**src/rtl/router_out_arb_if.sv**
```systemverilog
// Merged output byte stream of router_out_arb toward a ready/valid sink.
// The master drives data and tags; the slave returns m_ready.
interface router_out_arb_if;
  logic [7:0] m_data;
  logic       m_valid;
  logic       m_ready;
  logic       m_sop;
  logic       m_eop;
  logic [1:0] m_port;
  logic       m_err;

  modport master (output m_data, m_valid, m_sop, m_eop, m_port, m_err, input m_ready);
  modport slave  (input m_data, m_valid, m_sop, m_eop, m_port, m_err, output m_ready);
endinterface

```
**src/rtl/router_out_arb.sv**
```systemverilog
// Round-robin merge of three router FIFOs into one packet stream; optional parity check via ROUTER_ARB_PARITY_CHK_EN.
// Latency: header pop 1 cycle after request in IDLE, header on m_data 3 cycles after; 1 byte/cycle sustained.
// Backpressure: FIFO pops stop while buffered plus in-flight bytes reach 3; never switches port mid-packet.
module router_out_arb (
  input  logic       clock,
  input  logic       resetn,
  input  logic       vld_out_0,
  input  logic       vld_out_1,
  input  logic       vld_out_2,
  input  logic [7:0] data_out_0,
  input  logic [7:0] data_out_1,
  input  logic [7:0] data_out_2,
  output logic       read_enb_0,
  output logic       read_enb_1,
  output logic       read_enb_2,
  output logic       busy_arb,
  router_out_arb_if.master m
);

  typedef enum logic [1:0] {IDLE, HDR, HLEN, BODY} state_t;

`ifdef ROUTER_ARB_PARITY_CHK_EN
  typedef struct packed {
    logic       err;
    logic       eop;
    logic       sop;
    logic [1:0] port;
    logic [7:0] dat;
  } ent_t;
`else
  typedef struct packed {
    logic       eop;
    logic       sop;
    logic [1:0] port;
    logic [7:0] dat;
  } ent_t;
`endif

  state_t     state;
  logic [1:0] gnt;
  logic [1:0] ptr;
  logic [6:0] rem;
  logic       rd_pend;
  logic       rd_sop;
  logic       rd_eop;

  ent_t       buf_q [3];
  logic [1:0] wr_idx;
  logic [1:0] rd_idx;
  logic [1:0] cnt;

  logic [2:0] req;
  logic [1:0] pick;
  logic [1:0] next_ptr;
  logic       vld_gnt;
  logic [7:0] rd_dat;
  logic [5:0] hdr_len;
  logic       credit;
  logic       rd_fire;
  logic       last_pop;
  logic       push;
  logic       pop;
  ent_t       push_ent;
  ent_t       head;

  assign req = {vld_out_2, vld_out_1, vld_out_0};

  always_comb begin
    pick = 2'd0;
    case (ptr)
      2'd1:    pick = req[1] ? 2'd1 : (req[2] ? 2'd2 : 2'd0);
      2'd2:    pick = req[2] ? 2'd2 : (req[0] ? 2'd0 : 2'd1);
      default: pick = req[0] ? 2'd0 : (req[1] ? 2'd1 : 2'd2);
    endcase
  end

  always_comb begin
    vld_gnt = 1'b0;
    rd_dat  = 8'h00;
    case (gnt)
      2'd0:    begin vld_gnt = vld_out_0; rd_dat = data_out_0; end
      2'd1:    begin vld_gnt = vld_out_1; rd_dat = data_out_1; end
      2'd2:    begin vld_gnt = vld_out_2; rd_dat = data_out_2; end
      default: begin vld_gnt = 1'b0;      rd_dat = 8'h00;      end
    endcase
  end

  assign hdr_len  = rd_dat[7:2];
  assign next_ptr = (gnt == 2'd2) ? 2'd0 : gnt + 2'd1;
  // A new pop lands next cycle, so the byte returning now must already be counted.
  assign credit   = ({1'b0, cnt} + {2'b00, rd_pend}) < 3'd3;
  assign rd_fire  = vld_gnt && credit &&
                    ((state == HDR) || (state == HLEN) || ((state == BODY) && (rem != 7'd0)));
  assign last_pop = (state == HLEN) ? (hdr_len == 6'd0) : (rem == 7'd1);

  assign read_enb_0 = rd_fire && (gnt == 2'd0);
  assign read_enb_1 = rd_fire && (gnt == 2'd1);
  assign read_enb_2 = rd_fire && (gnt == 2'd2);

  always_ff @(posedge clock or negedge resetn) begin
    if (!resetn) begin
      state    <= IDLE;
      gnt      <= 2'd0;
      ptr      <= 2'd0;
      rem      <= 7'd0;
      busy_arb <= 1'b0;
      rd_pend  <= 1'b0;
      rd_sop   <= 1'b0;
      rd_eop   <= 1'b0;
    end else begin
      rd_pend <= rd_fire;
      rd_sop  <= rd_fire && (state == HDR);
      rd_eop  <= rd_fire && (state != HDR) && last_pop;
      case (state)
        IDLE: begin
          if ((|req) && credit) begin
            gnt      <= pick;
            state    <= HDR;
            busy_arb <= 1'b1;
          end
        end
        HDR: begin
          if (rd_fire) state <= HLEN;
        end
        HLEN: begin
          // len+1 remaining pops, minus the first body pop issued alongside
          rem <= {1'b0, hdr_len} + 7'd1 - {6'd0, rd_fire};
          if (rd_fire && last_pop) begin
            state    <= IDLE;
            busy_arb <= 1'b0;
            ptr      <= next_ptr;
          end else begin
            state <= BODY;
          end
        end
        BODY: begin
          if (rd_fire) begin
            rem <= rem - 7'd1;
            if (last_pop) begin
              state    <= IDLE;
              busy_arb <= 1'b0;
              ptr      <= next_ptr;
            end
          end
        end
        default: state <= IDLE;
      endcase
    end
  end

  assign push = rd_pend;
  assign pop  = m.m_valid && m.m_ready;

`ifdef ROUTER_ARB_PARITY_CHK_EN
  logic [7:0] acc;

  always_ff @(posedge clock or negedge resetn) begin
    if (!resetn) begin
      acc <= 8'h00;
    end else if (push) begin
      acc <= rd_sop ? rd_dat : (acc ^ rd_dat);
    end
  end
`endif

  always_comb begin
    push_ent      = '0;
    push_ent.dat  = rd_dat;
    push_ent.port = gnt;
    push_ent.sop  = rd_sop;
    push_ent.eop  = rd_eop;
`ifdef ROUTER_ARB_PARITY_CHK_EN
    push_ent.err  = rd_eop && (acc != rd_dat);
`endif
  end

  always_ff @(posedge clock) begin
    if (push) buf_q[wr_idx] <= push_ent;
  end

  always_ff @(posedge clock or negedge resetn) begin
    if (!resetn) begin
      wr_idx <= 2'd0;
      rd_idx <= 2'd0;
      cnt    <= 2'd0;
    end else begin
      if (push) wr_idx <= (wr_idx == 2'd2) ? 2'd0 : wr_idx + 2'd1;
      if (pop)  rd_idx <= (rd_idx == 2'd2) ? 2'd0 : rd_idx + 2'd1;
      cnt <= cnt + {1'b0, push} - {1'b0, pop};
    end
  end

  assign head      = buf_q[rd_idx];
  assign m.m_valid = (cnt != 2'd0);
  assign m.m_data  = m.m_valid ? head.dat  : 8'h00;
  assign m.m_sop   = m.m_valid && head.sop;
  assign m.m_eop   = m.m_valid && head.eop;
  assign m.m_port  = m.m_valid ? head.port : 2'd0;
`ifdef ROUTER_ARB_PARITY_CHK_EN
  assign m.m_err   = m.m_valid && head.err && head.eop;
`else
  assign m.m_err   = 1'b0;
`endif

endmodule

```
**src/flat_wrapper.sv**
```systemverilog
// flat-port wrapper written by rule: the top's interface ports become plain ports
module router_out_arb_flat 
  (clock, resetn, vld_out_0, vld_out_1, vld_out_2, data_out_0, data_out_1, data_out_2, read_enb_0, read_enb_1, read_enb_2, busy_arb, m_m_data, m_m_valid, m_m_sop, m_m_eop, m_m_port, m_m_err, m_m_ready);
  router_out_arb_if m_i ();
  input  logic clock;
  input  logic resetn;
  input  logic vld_out_0;
  input  logic vld_out_1;
  input  logic vld_out_2;
  input  logic [7:0] data_out_0;
  input  logic [7:0] data_out_1;
  input  logic [7:0] data_out_2;
  output logic read_enb_0;
  output logic read_enb_1;
  output logic read_enb_2;
  output logic busy_arb;
  output wire logic [$bits(m_i.m_data)-1:0] m_m_data;
  output wire logic [$bits(m_i.m_valid)-1:0] m_m_valid;
  output wire logic [$bits(m_i.m_sop)-1:0] m_m_sop;
  output wire logic [$bits(m_i.m_eop)-1:0] m_m_eop;
  output wire logic [$bits(m_i.m_port)-1:0] m_m_port;
  output wire logic [$bits(m_i.m_err)-1:0] m_m_err;
  input wire logic [$bits(m_i.m_ready)-1:0] m_m_ready;
  assign m_m_data = m_i.m_data;
  assign m_m_valid = m_i.m_valid;
  assign m_m_sop = m_i.m_sop;
  assign m_m_eop = m_i.m_eop;
  assign m_m_port = m_i.m_port;
  assign m_m_err = m_i.m_err;
  assign m_i.m_ready = m_m_ready;
  router_out_arb u_core (.clock(clock), .resetn(resetn), .vld_out_0(vld_out_0), .vld_out_1(vld_out_1), .vld_out_2(vld_out_2), .data_out_0(data_out_0), .data_out_1(data_out_1), .data_out_2(data_out_2), .read_enb_0(read_enb_0), .read_enb_1(read_enb_1), .read_enb_2(read_enb_2), .busy_arb(busy_arb), .m(m_i));
endmodule
```
**config.mk**
```make
export PLATFORM = ihp-sg13g2
export DESIGN_NAME = router_out_arb_flat
export DESIGN_NICKNAME = d
export VERILOG_FILES = /design/src/rtl/router_out_arb_if.sv /design/src/rtl/router_out_arb.sv /design/src/flat_wrapper.sv
export SDC_FILE = /design/constraint.sdc
export NUM_CORES = 1
export LEC_CHECK = 0
export BUFFER_PORTS_ARGS = -buffer_cell sg13g2_buf_2
export CORE_MARGIN = 20
export CORE_UTILIZATION = 55
export DETAILED_ROUTE_END_ITERATION = 7
export GPL_ROUTABILITY_DRIVEN = 1
export PLACE_DENSITY = 0.77
export SETUP_SLACK_MARGIN = 0.4
export SLEW_MARGIN = 20
export SYNTH_ARGS = -nofsm -noshare
export SYNTH_HDL_FRONTEND = slang
export SYNTH_SLANG_ARGS = --single-unit
```
**constraint.sdc**
```tcl
create_clock -name clock -period 2.45 [get_ports clock]
set_input_delay 0.6125 -clock clock [delete_from_list [all_inputs] [get_ports clock]]
set_output_delay 0.6125 -clock clock [all_outputs]
set_load 0.02 [all_outputs]
```
==> results of run 1 <==
repair_timing:
action / CTS / global route
endpoints found under the setup margin: 1 / 7
pin swaps: 0 / 1
resized for setup: 1 / 4
hold buffers: 0 / 0
setup buffers: 0 / 0
per-stage QoR:
| stage | hold slack [ns] | area (µm²) | power, mW | setup slack (ns) | util, % |
|---|---|---|---|---|---|
| floorplan | 0.263 | 5990 | 1.26 | 0.615 | - |
| global placement | 0.272 | 6420 | 1.28 | 0.432 | 64.2 |
| detailed placement | 0.277 | 6420 | 1.28 | 0.334 | 64.2 |
| CTS | 0.286 | 6840 | 2.05 | 0.438 | 68.4 |
| global route | 0.304 | 6860 | 2.10 | 0.408 | 68.6 |
| finish | 0.285 | 6860 | 2.03 | 0.508 | 68.6 |
path summary, 6_finish.rpt:
check	depth (start not counted)	to	startpoint	slack, ns
worst max register to register	7	u_core.ptr[1]$_DFFE_PN0P_	u_core.gnt[0]$_DFFE_PN0P_	0.56
max in group asynchronous	2	u_core.rem[1]$_DFFE_PN0P_	resetn	1.68
worst max-delay path	6	read_enb_0	vld_out_0	0.51
worst min register to register	2	u_core.buf_q[2][6]$_DFFE_PP_	u_core.buf_q[2][6]$_DFFE_PP_	0.28
worst min-delay path	2	u_core.buf_q[2][6]$_DFFE_PP_	u_core.buf_q[2][6]$_DFFE_PP_	0.28
min in group asynchronous	1	u_core.gnt[1]$_DFFE_PN0P_	resetn	0.49
critical path, cell delays in order:
cell and delay (ns):
buf_2 0.08, mux2_1 0.11, or2_1 0.09, nand4_1 0.21
nor2b_1 0.11, buf_2 0.12
layout by cell type (no fill, tap or decap), drive strengths merged:
| cell | netlist | layout |
|---|---|---|
| a22oi | 10 | 10 |
| nor4 | 3 | 3 |
| nor2b | 13 | 13 |
| a21oi | 40 | 40 |
| or2 | 7 | 7 |
| nand4 | 5 | 5 |
| and4 | 1 | 1 |
| nand2 | 42 | 42 |
| nand3b | 4 | 4 |
| nor3 | 2 | 2 |
| buf | 26 | 94 |
| tiehi | 1 | 36 |
| nand2b | 23 | 23 |
| and2 | 3 | 3 |
| o21ai | 30 | 30 |
| xnor2 | 6 | 6 |
| tielo | 1 | 1 |
| a21o | 2 | 2 |
| nor2 | 36 | 36 |
| mux2 | 23 | 23 |
| inv | 9 | 14 |
| a221oi | 5 | 5 |
| xor2 | 2 | 2 |
| dfrbpq | 59 | 59 |
| nand3 | 4 | 4 |
metal layers:
layer	up-vias	global-route usage, %
Metal1	1440	-
Metal2	1232	19.1
Metal3	77	12.2
Metal4	0	0
Metal5	-	0
area by class of cell:
type | count | area [µm²] | share of cell area [%]
Sequential cell | 59 | 2890 | 42.2
Multi-Input combinational cell | 261 | 2580 | 37.6
Timing Repair Buffer | 77 | 651 | 9.49
Clock buffer | 17 | 392 | 5.71
Tie cell | 37 | 269 | 3.91
Inverter | 9 | 49.0 | 0.714
Clock inverter | 5 | 27.2 | 0.397
flip-flops by register name (all words and copies together) (netlist names):
signal           count
u_core.cnt           2
u_core.ptr           2
u_core.busy_arb      1
u_core.gnt           2
u_core.wr_idx        2
u_core.rd_eop        1
u_core.buf_q        36
u_core.rd_sop        1
u_core.rd_idx        2
u_core.rem           7
u_core.state         2
u_core.push          1
kinds of logic (layout without fill, tap and decap cells):
kind of cell | after synthesis | after routing | synth area share (%)
flops | 59 | 59 | 50.4
xor+xnor | 8 | 8 | 2.02
compound gates | 87 | 87 | 14.7
other cells | 2 | 37 | 0.253
mux | 23 | 23 | 7.27
simple gates | 143 | 143 | 20.8
buf+inv | 35 | 108 | 4.65
report_power, final:
part	internal [mW]	switching, mW
Combinational	0.0172	0.0209
Clock	0.496	0.269
Sequential	1.23	0
==> impl_metrics.env, run 1 <==
export IMPL_worst_slew_pin_slew_ns=0.446
export IMPL_ys_top_cells_by_count="59 x dfrbpq_1, 42 x nand2_1, 40 x a21oi_1"
export IMPL_p_leak_nw=236
export IMPL_ys_flop_type="dfrbpq_1"
export IMPL_root_buffer="buf_4"
export IMPL_setup_viol=0
export IMPL_drv_cap=0
export IMPL_setup_tns_ns=0
export IMPL_num_antenna_cells=0
export IMPL_worst_setup_path_type="in -> out"
export IMPL_finalWeightedCongestion=0.536
export IMPL_grt_usage_pct=7.60
export IMPL_fmax_ghz=0.515
export IMPL_htree_num_levels=4
export IMPL_fp_row_count=26
export IMPL_dp_hpwl_um=8460
export IMPL_p_per_area_mw_per_mm2=297
export IMPL_overflow=0
export IMPL_yosys_area_top_type="dfrbpq_1"
export IMPL_setup_worst_path_start_class="primary input"
export IMPL_die_h_um=142
export IMPL_wl_metal2_um=5470
export IMPL_status="finished with violations"
export IMPL_endpoint_kind="output port"
export IMPL_violations="max-fanout violations"
export IMPL_cts_tree="done"
export IMPL_ir_drop_v=0.00520
export IMPL_fin_cells=465
export IMPL_fin_nets=492
export IMPL_finClkSkew_ns=0.00506
export IMPL_clk_latency_ns=0.32
export IMPL_synth_top_area_share_pct=50.4
export IMPL_via_count=2749
export IMPL_die_w_um=142
export IMPL_firstDrtPassIters=4
export IMPL_period_needed_ns=1.94
export IMPL_route_detailed_drc=0
export IMPL_placedCellCount=443
export IMPL_fanout_violations=1
export IMPL_tap_cells=0
export IMPL_dr_wl_metal3_um=4670
export IMPL_syn_to_final_growth_pct=19.5
export IMPL_routed_top_layer="Metal4"
export IMPL_worstHoldPathType="reg -> reg"
export IMPL_grt_pass1_vias=2780
export IMPL_drtIter0Drc=143
export IMPL_wire_per_inst_um=22.9
export IMPL_hold_viol=0
export IMPL_maxSlewHeadroom_pct=82.2
export IMPL_netlist_area_mm2=0.00574
export IMPL_ys_ff_latch=59
export IMPL_portBuffers=46
export IMPL_cts_reportedPaths_clkPinSlew_ns=0.03
export IMPL_avgSynthCellArea_um2=16.1
export IMPL_syn_inst=357
export IMPL_start_util_pct=57.4
export IMPL_via_per_inst=5.91
export IMPL_rsz0062_at_grt="false"
export IMPL_design_portCount=48
export IMPL_post_route_period_util_pct=79.3
export IMPL_drt_wl_total_um=10600
export IMPL_required_ns=1.84
export IMPL_yosysMostFrequentCell="dfrbpq_1"
export IMPL_synth_cell_types=29
export IMPL_fillers=510
export IMPL_synth_warnings=1
export IMPL_worstPathArrival_ns=1.33
export IMPL_cts_buffer_depth=2
export IMPL_die_area_mm2=0.0202
export IMPL_crit_fanout=5
export IMPL_synth_area_leaders="dfrbpq_1 50%, mux2_1 7.3%, a21oi_1 6.3%"
export IMPL_slew_viol_final=0
export IMPL_metal4_length_um=501
export IMPL_grt_first_pass_wirelength_um=16900
export IMPL_grt_start_max_net_pins=17
export IMPL_clock_sinks=59
export IMPL_ant_nets=0
export IMPL_numCtsBuffers=17
export IMPL_ys_seq_area_share_pct=50.4
export IMPL_antenna_found_initial=0
export IMPL_drive_above_1_share_pct=14.6
export IMPL_core_area_mm2=0.0100
(Power assumes the default switching activity.)
==> run 2, diff against run 1 <==
clock period = 2 ns   (was 2.45 ns; I/O delays follow)
==> run 2 against run 1 <==
The flow still finishes with violations (max-fanout violations). Wire length rose by 4.6%. Worst setup slack worse by 0.30 ns. Core utilization increased by 3.8 points. Largest power group unchanged.
==> impl_metrics.env, run 2 (same netlist as run 1, synthesis figures left out) <==
export IMPL_cts_buffer_depth=2
export IMPL_top_register="u_core.buf_q"
export IMPL_route_detailed_drc=0
export IMPL_finalWeightedCongestion=0.536
export IMPL_final_cell_mix="55 x dfrbpq_1, 51 x buf_2, 41 x buf_1, 39 x nand2_1, 36 x tiehi"
export IMPL_via_count=2819
export IMPL_fin_nets=514
export IMPL_period_needed_ns=1.79
export IMPL_fanout_violations=1
export IMPL_die_w_um=142
export IMPL_cts_reportedPaths_clkPinSlew_ns=0.03
export IMPL_num_antenna_cells=0
export IMPL_design_portCount=48
export IMPL_wire_per_inst_um=22.9
export IMPL_worstPathArrival_ns=1.29
export IMPL_final_common_cell="dfrbpq_1"
export IMPL_top_regs="u_core.buf_q: 36 flops, u_core.rem: 7 flops"
export IMPL_violations="max-fanout violations"
export IMPL_worst_slew_pin_slew_ns=0.374
export IMPL_dp_hpwl_um=8520
export IMPL_start_util_pct=57.4
export IMPL_worst_slack_ns=0.208
export IMPL_firstDrtPassIters=4
export IMPL_ir_drop_v=0.00654
export IMPL_status="finished with violations"
export IMPL_tap_cells=0
export IMPL_drtIter0Drc=175
export IMPL_grt_usage_pct=7.57
export IMPL_overflow=0
export IMPL_worst_setup_path_type="reg -> out"
export IMPL_core_area_mm2=0.0100
export IMPL_required_ns=1.50
export IMPL_crit_fanout=4
export IMPL_rsz0062_at_grt="true"
export IMPL_holdBufCountCts=0
export IMPL_antenna_found_initial=0
export IMPL_p_per_area_mw_per_mm2=345
export IMPL_crit_top_cell="buf_8"
export IMPL_setup_tns_ns=0
export IMPL_die_area_mm2=0.0202
export IMPL_worstHoldPathType="reg -> reg"
export IMPL_grt_pass1_vias=2754
export IMPL_drv_cap=0
export IMPL_drt_wl_total_um=11100
export IMPL_slew_viol_final=0
export IMPL_die_h_um=142
export IMPL_cts_tree="done"
export IMPL_htree_num_levels=4
export IMPL_syn_to_final_growth_pct=26.1
export IMPL_crit_chain="buf_8 > buf_8 > nand2b_1 > a22oi_1 > nand4_1 > buf_1 > nor2b_1 > buf_2"
export IMPL_numCtsBuffers=17
export IMPL_portBuffers=46
export IMPL_largest_register_ffs=36
export IMPL_fmax_ghz=0.558
export IMPL_fp_row_count=26
export IMPL_ant_nets=0
export IMPL_maxSlewHeadroom_pct=85.1
export IMPL_root_buffer="buf_4"
export IMPL_finClkSkew_ns=0.00500
export IMPL_clock_sinks=59
export IMPL_drive_above_1_share_pct=21.1
export IMPL_clk_latency_ns=0.33
export IMPL_hold_viol=0
export IMPL_grt_first_pass_wirelength_um=16900
export IMPL_via_per_inst=5.79
export IMPL_post_route_period_util_pct=89.6
export IMPL_cp_slowest_cell="dfrbpq_2"
export IMPL_pre_cts_ws_ns=0.233
export IMPL_setup_viol=0
export IMPL_fin_util_pct=72.4
export IMPL_setup_worst_path_start_class="flop"
export IMPL_grt_start_max_net_pins=17
export IMPL_endpoint_kind="output port"
export IMPL_p_leak_nw=229
export IMPL_slowest_delay_ns=0.19
==> run 2: changes by cell type in the layout (fill, tap and decap cells not counted), sizes merged <==
| cell | delta |
|---|---|
| buf | +22 |
==> run 2: final timing paths <==
check	start	to	slack (ns)	cells past startpoint
max	u_core.gnt[0]$_DFFE_PN0P_	read_enb_0	0.21	8
min	u_core.buf_q[1][1]$_DFFE_PP_	u_core.buf_q[1][1]$_DFFE_PP_	0.29	2
max reg2reg	u_core.gnt[1]$_DFFE_PN0P_	u_core.rem[5]$_DFFE_PN0P_	0.34	8
min reg2reg	u_core.buf_q[1][1]$_DFFE_PP_	u_core.buf_q[1][1]$_DFFE_PP_	0.29	2
max in group asynchronous	resetn	u_core.wr_idx[0]$_DFFE_PN0P_	1.19	3
min in group asynchronous	resetn	u_core.cnt[0]$_DFF_PN0_	0.41	1
==> run 2: what timing repair did <==
item	in CTS	in global routing
resized for setup	15	31
setup buffers	7	10
pin swaps	1	23
setup endpoints to repair	18	25
==> run 2: power breakdown <==
part	total (mW)	internal (mW)	switching [mW]
sequential	1.51	1.51	0
combinational	0.0465	0.0210	0.0254
clock	0.943	0.608	0.334
total	2.50	2.14	0.359
==> run 2: cell type report <==
| cell class | instances | area (µm²) |
|---|---|---|
| Multi-Input combinational cell | 261 | 2680 |
| Sequential cell | 59 | 2900 |
| Clock buffer | 17 | 392 |
| Clock inverter | 5 | 27.2 |
| Inverter | 9 | 49.0 |
| Tie cell | 37 | 269 |
| Timing Repair Buffer | 99 | 925 |
| Fill cell | 438 | 2760 |
==> run 2: per-stage QoR <==
step	hold slack, ns	cells	power, mW	area [µm²]
after floorplan	0.263	392	1.54	6000
after global placement	0.271	448	1.57	6460
after detailed placement	0.276	448	1.57	6460
after CTS	0.285	477	2.51	7010
after global routing	0.302	487	2.56	7240
final	0.286	487	2.50	7240
==> run 2: critical path: cells and delay by family, from the launching register on <==
| kind | cells | cell delay (ns) |
|---|---|---|
| buf+inv | 4 | 0.37 |
| simple gates | 3 | 0.29 |
| flops | 1 | 0.19 |
| compound gates | 1 | 0.12 |
==> run 2: routing by layer <==
| metal | track usage (%) | up-vias | wire length, µm |
|---|---|---|---|
| Metal5 | 0 | - | 0 |
| Metal4 | 0 | 0 | 231 |
| Metal3 | 11.6 | 73 | 4620 |
| Metal2 | 19.7 | 1261 | 6280 |
| Metal1 | - | 1485 | - |
==> run 3, diff against run 2 <==
CORE_UTILIZATION = 57   (was 55)
PLACE_DENSITY = 0.79   (was 0.77)
==> run 3 against run 2 <==
The flow still finishes with violations (max-fanout violations). Worst setup slack got worse by 0.16 ns. Largest power group unchanged. Sequential share of layout area fell by 2.6 points. Die area fell by 2.5%. Cell area rose by 7.2%. Register-to-register slack got worse by 0.29 ns. Hold slack improved by 0.0012 ns. Highest routed layer is now Metal5.
==> impl_metrics.env, run 3 (same netlist as run 1, synthesis figures left out) <==
export IMPL_setup_tns_ns=0
export IMPL_intPower_mw=2.14
export IMPL_endpoint_kind="flop"
export IMPL_dp_hpwl_um=8430
export IMPL_firstDrtPassIters=4
export IMPL_drtIter0Drc=265
export IMPL_pwr_share_clk_pct=38.4
export IMPL_antenna_found_initial=0
export IMPL_stdcell_area_mm2=0.00776
export IMPL_overflow=0
export IMPL_hold_depth=2
export IMPL_switching_share_pct=15.3
export IMPL_via_per_inst=6.10
export IMPL_drt_wl_total_um=13600
export IMPL_ir_drop_v=0.00358
export IMPL_critPathTopFamily="buffers and inverters"
export IMPL_fmax_ghz=0.513
export IMPL_r2r_setup_slack_ns=0.05
export IMPL_clk_latency_ns=0.33
export IMPL_worstPathArrival_ns=2.15
export IMPL_clock_sinks=59
export IMPL_worst_slack_ns=0.0523
export IMPL_portBuffers=46
export IMPL_cp_slowest_cell="dfrbpq_1"
export IMPL_place_area_mm2=0.00646
export IMPL_holdBufCountCts=0
export IMPL_worstHoldPathType="reg -> reg"
export IMPL_placedCellCount=448
export IMPL_cts_buffer_depth=2
export IMPL_top_regs="u_core.buf_q: 36 flops, u_core.rem: 7 flops"
export IMPL_fin_util_pct=82.3
export IMPL_total_power_mw=2.53
export IMPL_hold_viol=0
export IMPL_setup_worst_path_start_class="flop"
export IMPL_pre_cts_ws_ns=0.214
export IMPL_min_to="u_core.buf_q[2][3]$_DFFE_PP_"
export IMPL_start_util_pct=60.8
export IMPL_grt_start_max_net_pins=17
export IMPL_rsz0062_at_grt="true"
export IMPL_pwr_share_seq_pct=59.7
export IMPL_p_per_area_mw_per_mm2=326
export IMPL_route_detailed_drc=0
export IMPL_required_ns=2.20
export IMPL_largest_register_ffs=36
export IMPL_drv_cap=0
export IMPL_numCtsBuffers=17
export IMPL_r2r_start="u_core.cnt[0]$_DFF_PN0_"
export IMPL_top_register="u_core.buf_q"
export IMPL_fin_cells=509
export IMPL_wire_per_inst_um=26.7
export IMPL_slowest_delay_ns=0.24
export IMPL_grt_pass1_vias=2953
export IMPL_fillers=319
export IMPL_num_antenna_cells=0
export IMPL_design_portCount=48
export IMPL_rr_worst_depth=19
export IMPL_crit_top_cell="buf_1"
export IMPL_grt_usage_pct=8.35
export IMPL_path_buf_inv=13
export IMPL_root_buffer="buf_4"
export IMPL_htree_num_levels=4
export IMPL_tap_cells=0
export IMPL_cts_tree="done"
export IMPL_die_area_mm2=0.0197
export IMPL_finClkSkew_ns=0.00823
export IMPL_drive_above_1_share_pct=27.1
export IMPL_fin_nets=536
export IMPL_pwr_share_comb_pct=1.9
export IMPL_crit_fanout=6
export IMPL_worst_slew_pin_slew_ns=0.306
export IMPL_core_area_mm2=0.00943
export IMPL_die_h_um=140
export IMPL_slew_viol_final=0
export IMPL_violations="max-fanout violations"
export IMPL_status="finished with violations"
export IMPL_worst_setup_path_type="reg -> reg"
export IMPL_final_cell_mix="52 x dfrbpq_1, 50 x buf_1, 49 x buf_2, 40 x nand2_1, 36 x tiehi"
export IMPL_metal4_length_um=888
export IMPL_power_switching_mw=0.388
export IMPL_ant_nets=0
export IMPL_r2r_end="u_core.rem[1]$_DFFE_PN0P_"
export IMPL_final_common_cell="dfrbpq_1"
export IMPL_min_from="u_core.buf_q[2][3]$_DFFE_PP_"
export IMPL_fanout_violations=1
export IMPL_grt_first_pass_wirelength_um=18400
export IMPL_hold_worst_slack_ns=0.287
export IMPL_period_needed_ns=1.95
export IMPL_fp_row_count=25
export IMPL_wl_metal2_um=7210
export IMPL_via_count=3107
export IMPL_p_leak_nw=180
export IMPL_die_w_um=140
export IMPL_crit_chain="or2_1 > a22oi_1 > buf_1 > buf_1 > buf_1 > buf_1 > buf_1 > buf_1 > buf_1 > buf_1 > buf_1 > buf_2 > buf_1 > buf_1 > buf_2 > a21oi_2 > xnor2_1 > a22oi_1 > nand3_1"
export IMPL_setup_viol=0
export IMPL_maxSlewHeadroom_pct=87.8
export IMPL_finalWeightedCongestion=0.531
export IMPL_post_route_period_util_pct=97.4
export IMPL_cts_reportedPaths_clkPinSlew_ns=0.03
export IMPL_dr_wl_metal3_um=5470
export IMPL_syn_to_final_growth_pct=35.2
## run 3: changes by cell type in the layout (fill, tap and decap cells not counted), moves of 8 or more
cell     before  now
a21oi_1      28   19
a21oi_2      12   21
buf_1        41   50
buf_8        23   33
nor2_1       30   22
nor2_2        6   14
## run 3: worst max-delay path by stage
stage | start | endpoint | cells after the start
2_1_floorplan | data_out_0[5] | u_core.ptr[0]$_DFFE_PN0P_ | 7
3_3_place_gp | data_out_1[5] | u_core.ptr[0]$_DFFE_PN0P_ | 8
3_5_place_dp | vld_out_1 | read_enb_1 | 6
4_1_cts | u_core.push$_DFF_PN0_ | read_enb_2 | 7
5_1_grt | u_core.push$_DFF_PN0_ | u_core.rem[1]$_DFFE_PN0P_ | 20
6_report | u_core.cnt[0]$_DFF_PN0_ | u_core.rem[1]$_DFFE_PN0P_ | 19
## run 3: final cells by class
| type | instances | area (µm²) | share of cell area (%) |
|---|---|---|---|
| Timing Repair Buffer | 121 | 1340 | 17.3 |
| Tie cell | 37 | 269 | 3.46 |
| Clock inverter | 5 | 27.2 | 0.351 |
| Inverter | 9 | 50.8 | 0.655 |
| Clock buffer | 17 | 392 | 5.05 |
| Sequential cell | 59 | 2900 | 37.4 |
| Multi-Input combinational cell | 261 | 2780 | 35.8 |
## run 3: worst reg2reg max path, stage delays in order, from the launching register on
cell and delay, ns:
dfrbpq_1 0.24, or2_1 0.14, a22oi_1 0.12, buf_1 0.10, buf_1 0.07, buf_1 0.07
buf_1 0.07, buf_1 0.07, buf_1 0.07, buf_1 0.08, buf_1 0.07, buf_1 0.07
buf_2 0.08, buf_1 0.07, buf_1 0.07, buf_2 0.08, a21oi_2 0.06, xnor2_1 0.10
a22oi_1 0.11, nand3_1 0.10
## run 3: power groups by stage
stage / sequential (mW) / combinational (mW) / clock (mW)
floorplan: 1.52 / 0.0157 / 0
global placement: 1.52 / 0.0433 / 0
detailed placement: 1.52 / 0.0449 / 0
CTS: 1.51 / 0.0450 / 0.965
global route: 1.51 / 0.0532 / 1.03
finish: 1.51 / 0.0489 / 0.969
## run 3: what timing repair did
action / CTS / global route
setup buffers: 22 / 17
resized for setup: 34 / 63
pin swaps: 9 / 30
endpoints found under the setup margin: 22 / 23
## run 3: layer usage
layer,global-route usage [%],part of all wire [%],up-vias
Metal5,0,0.081,-
Metal4,0.357,6.5,2
Metal1,-,-,1526
Metal3,12.8,40,153
Metal2,21.3,53,1426
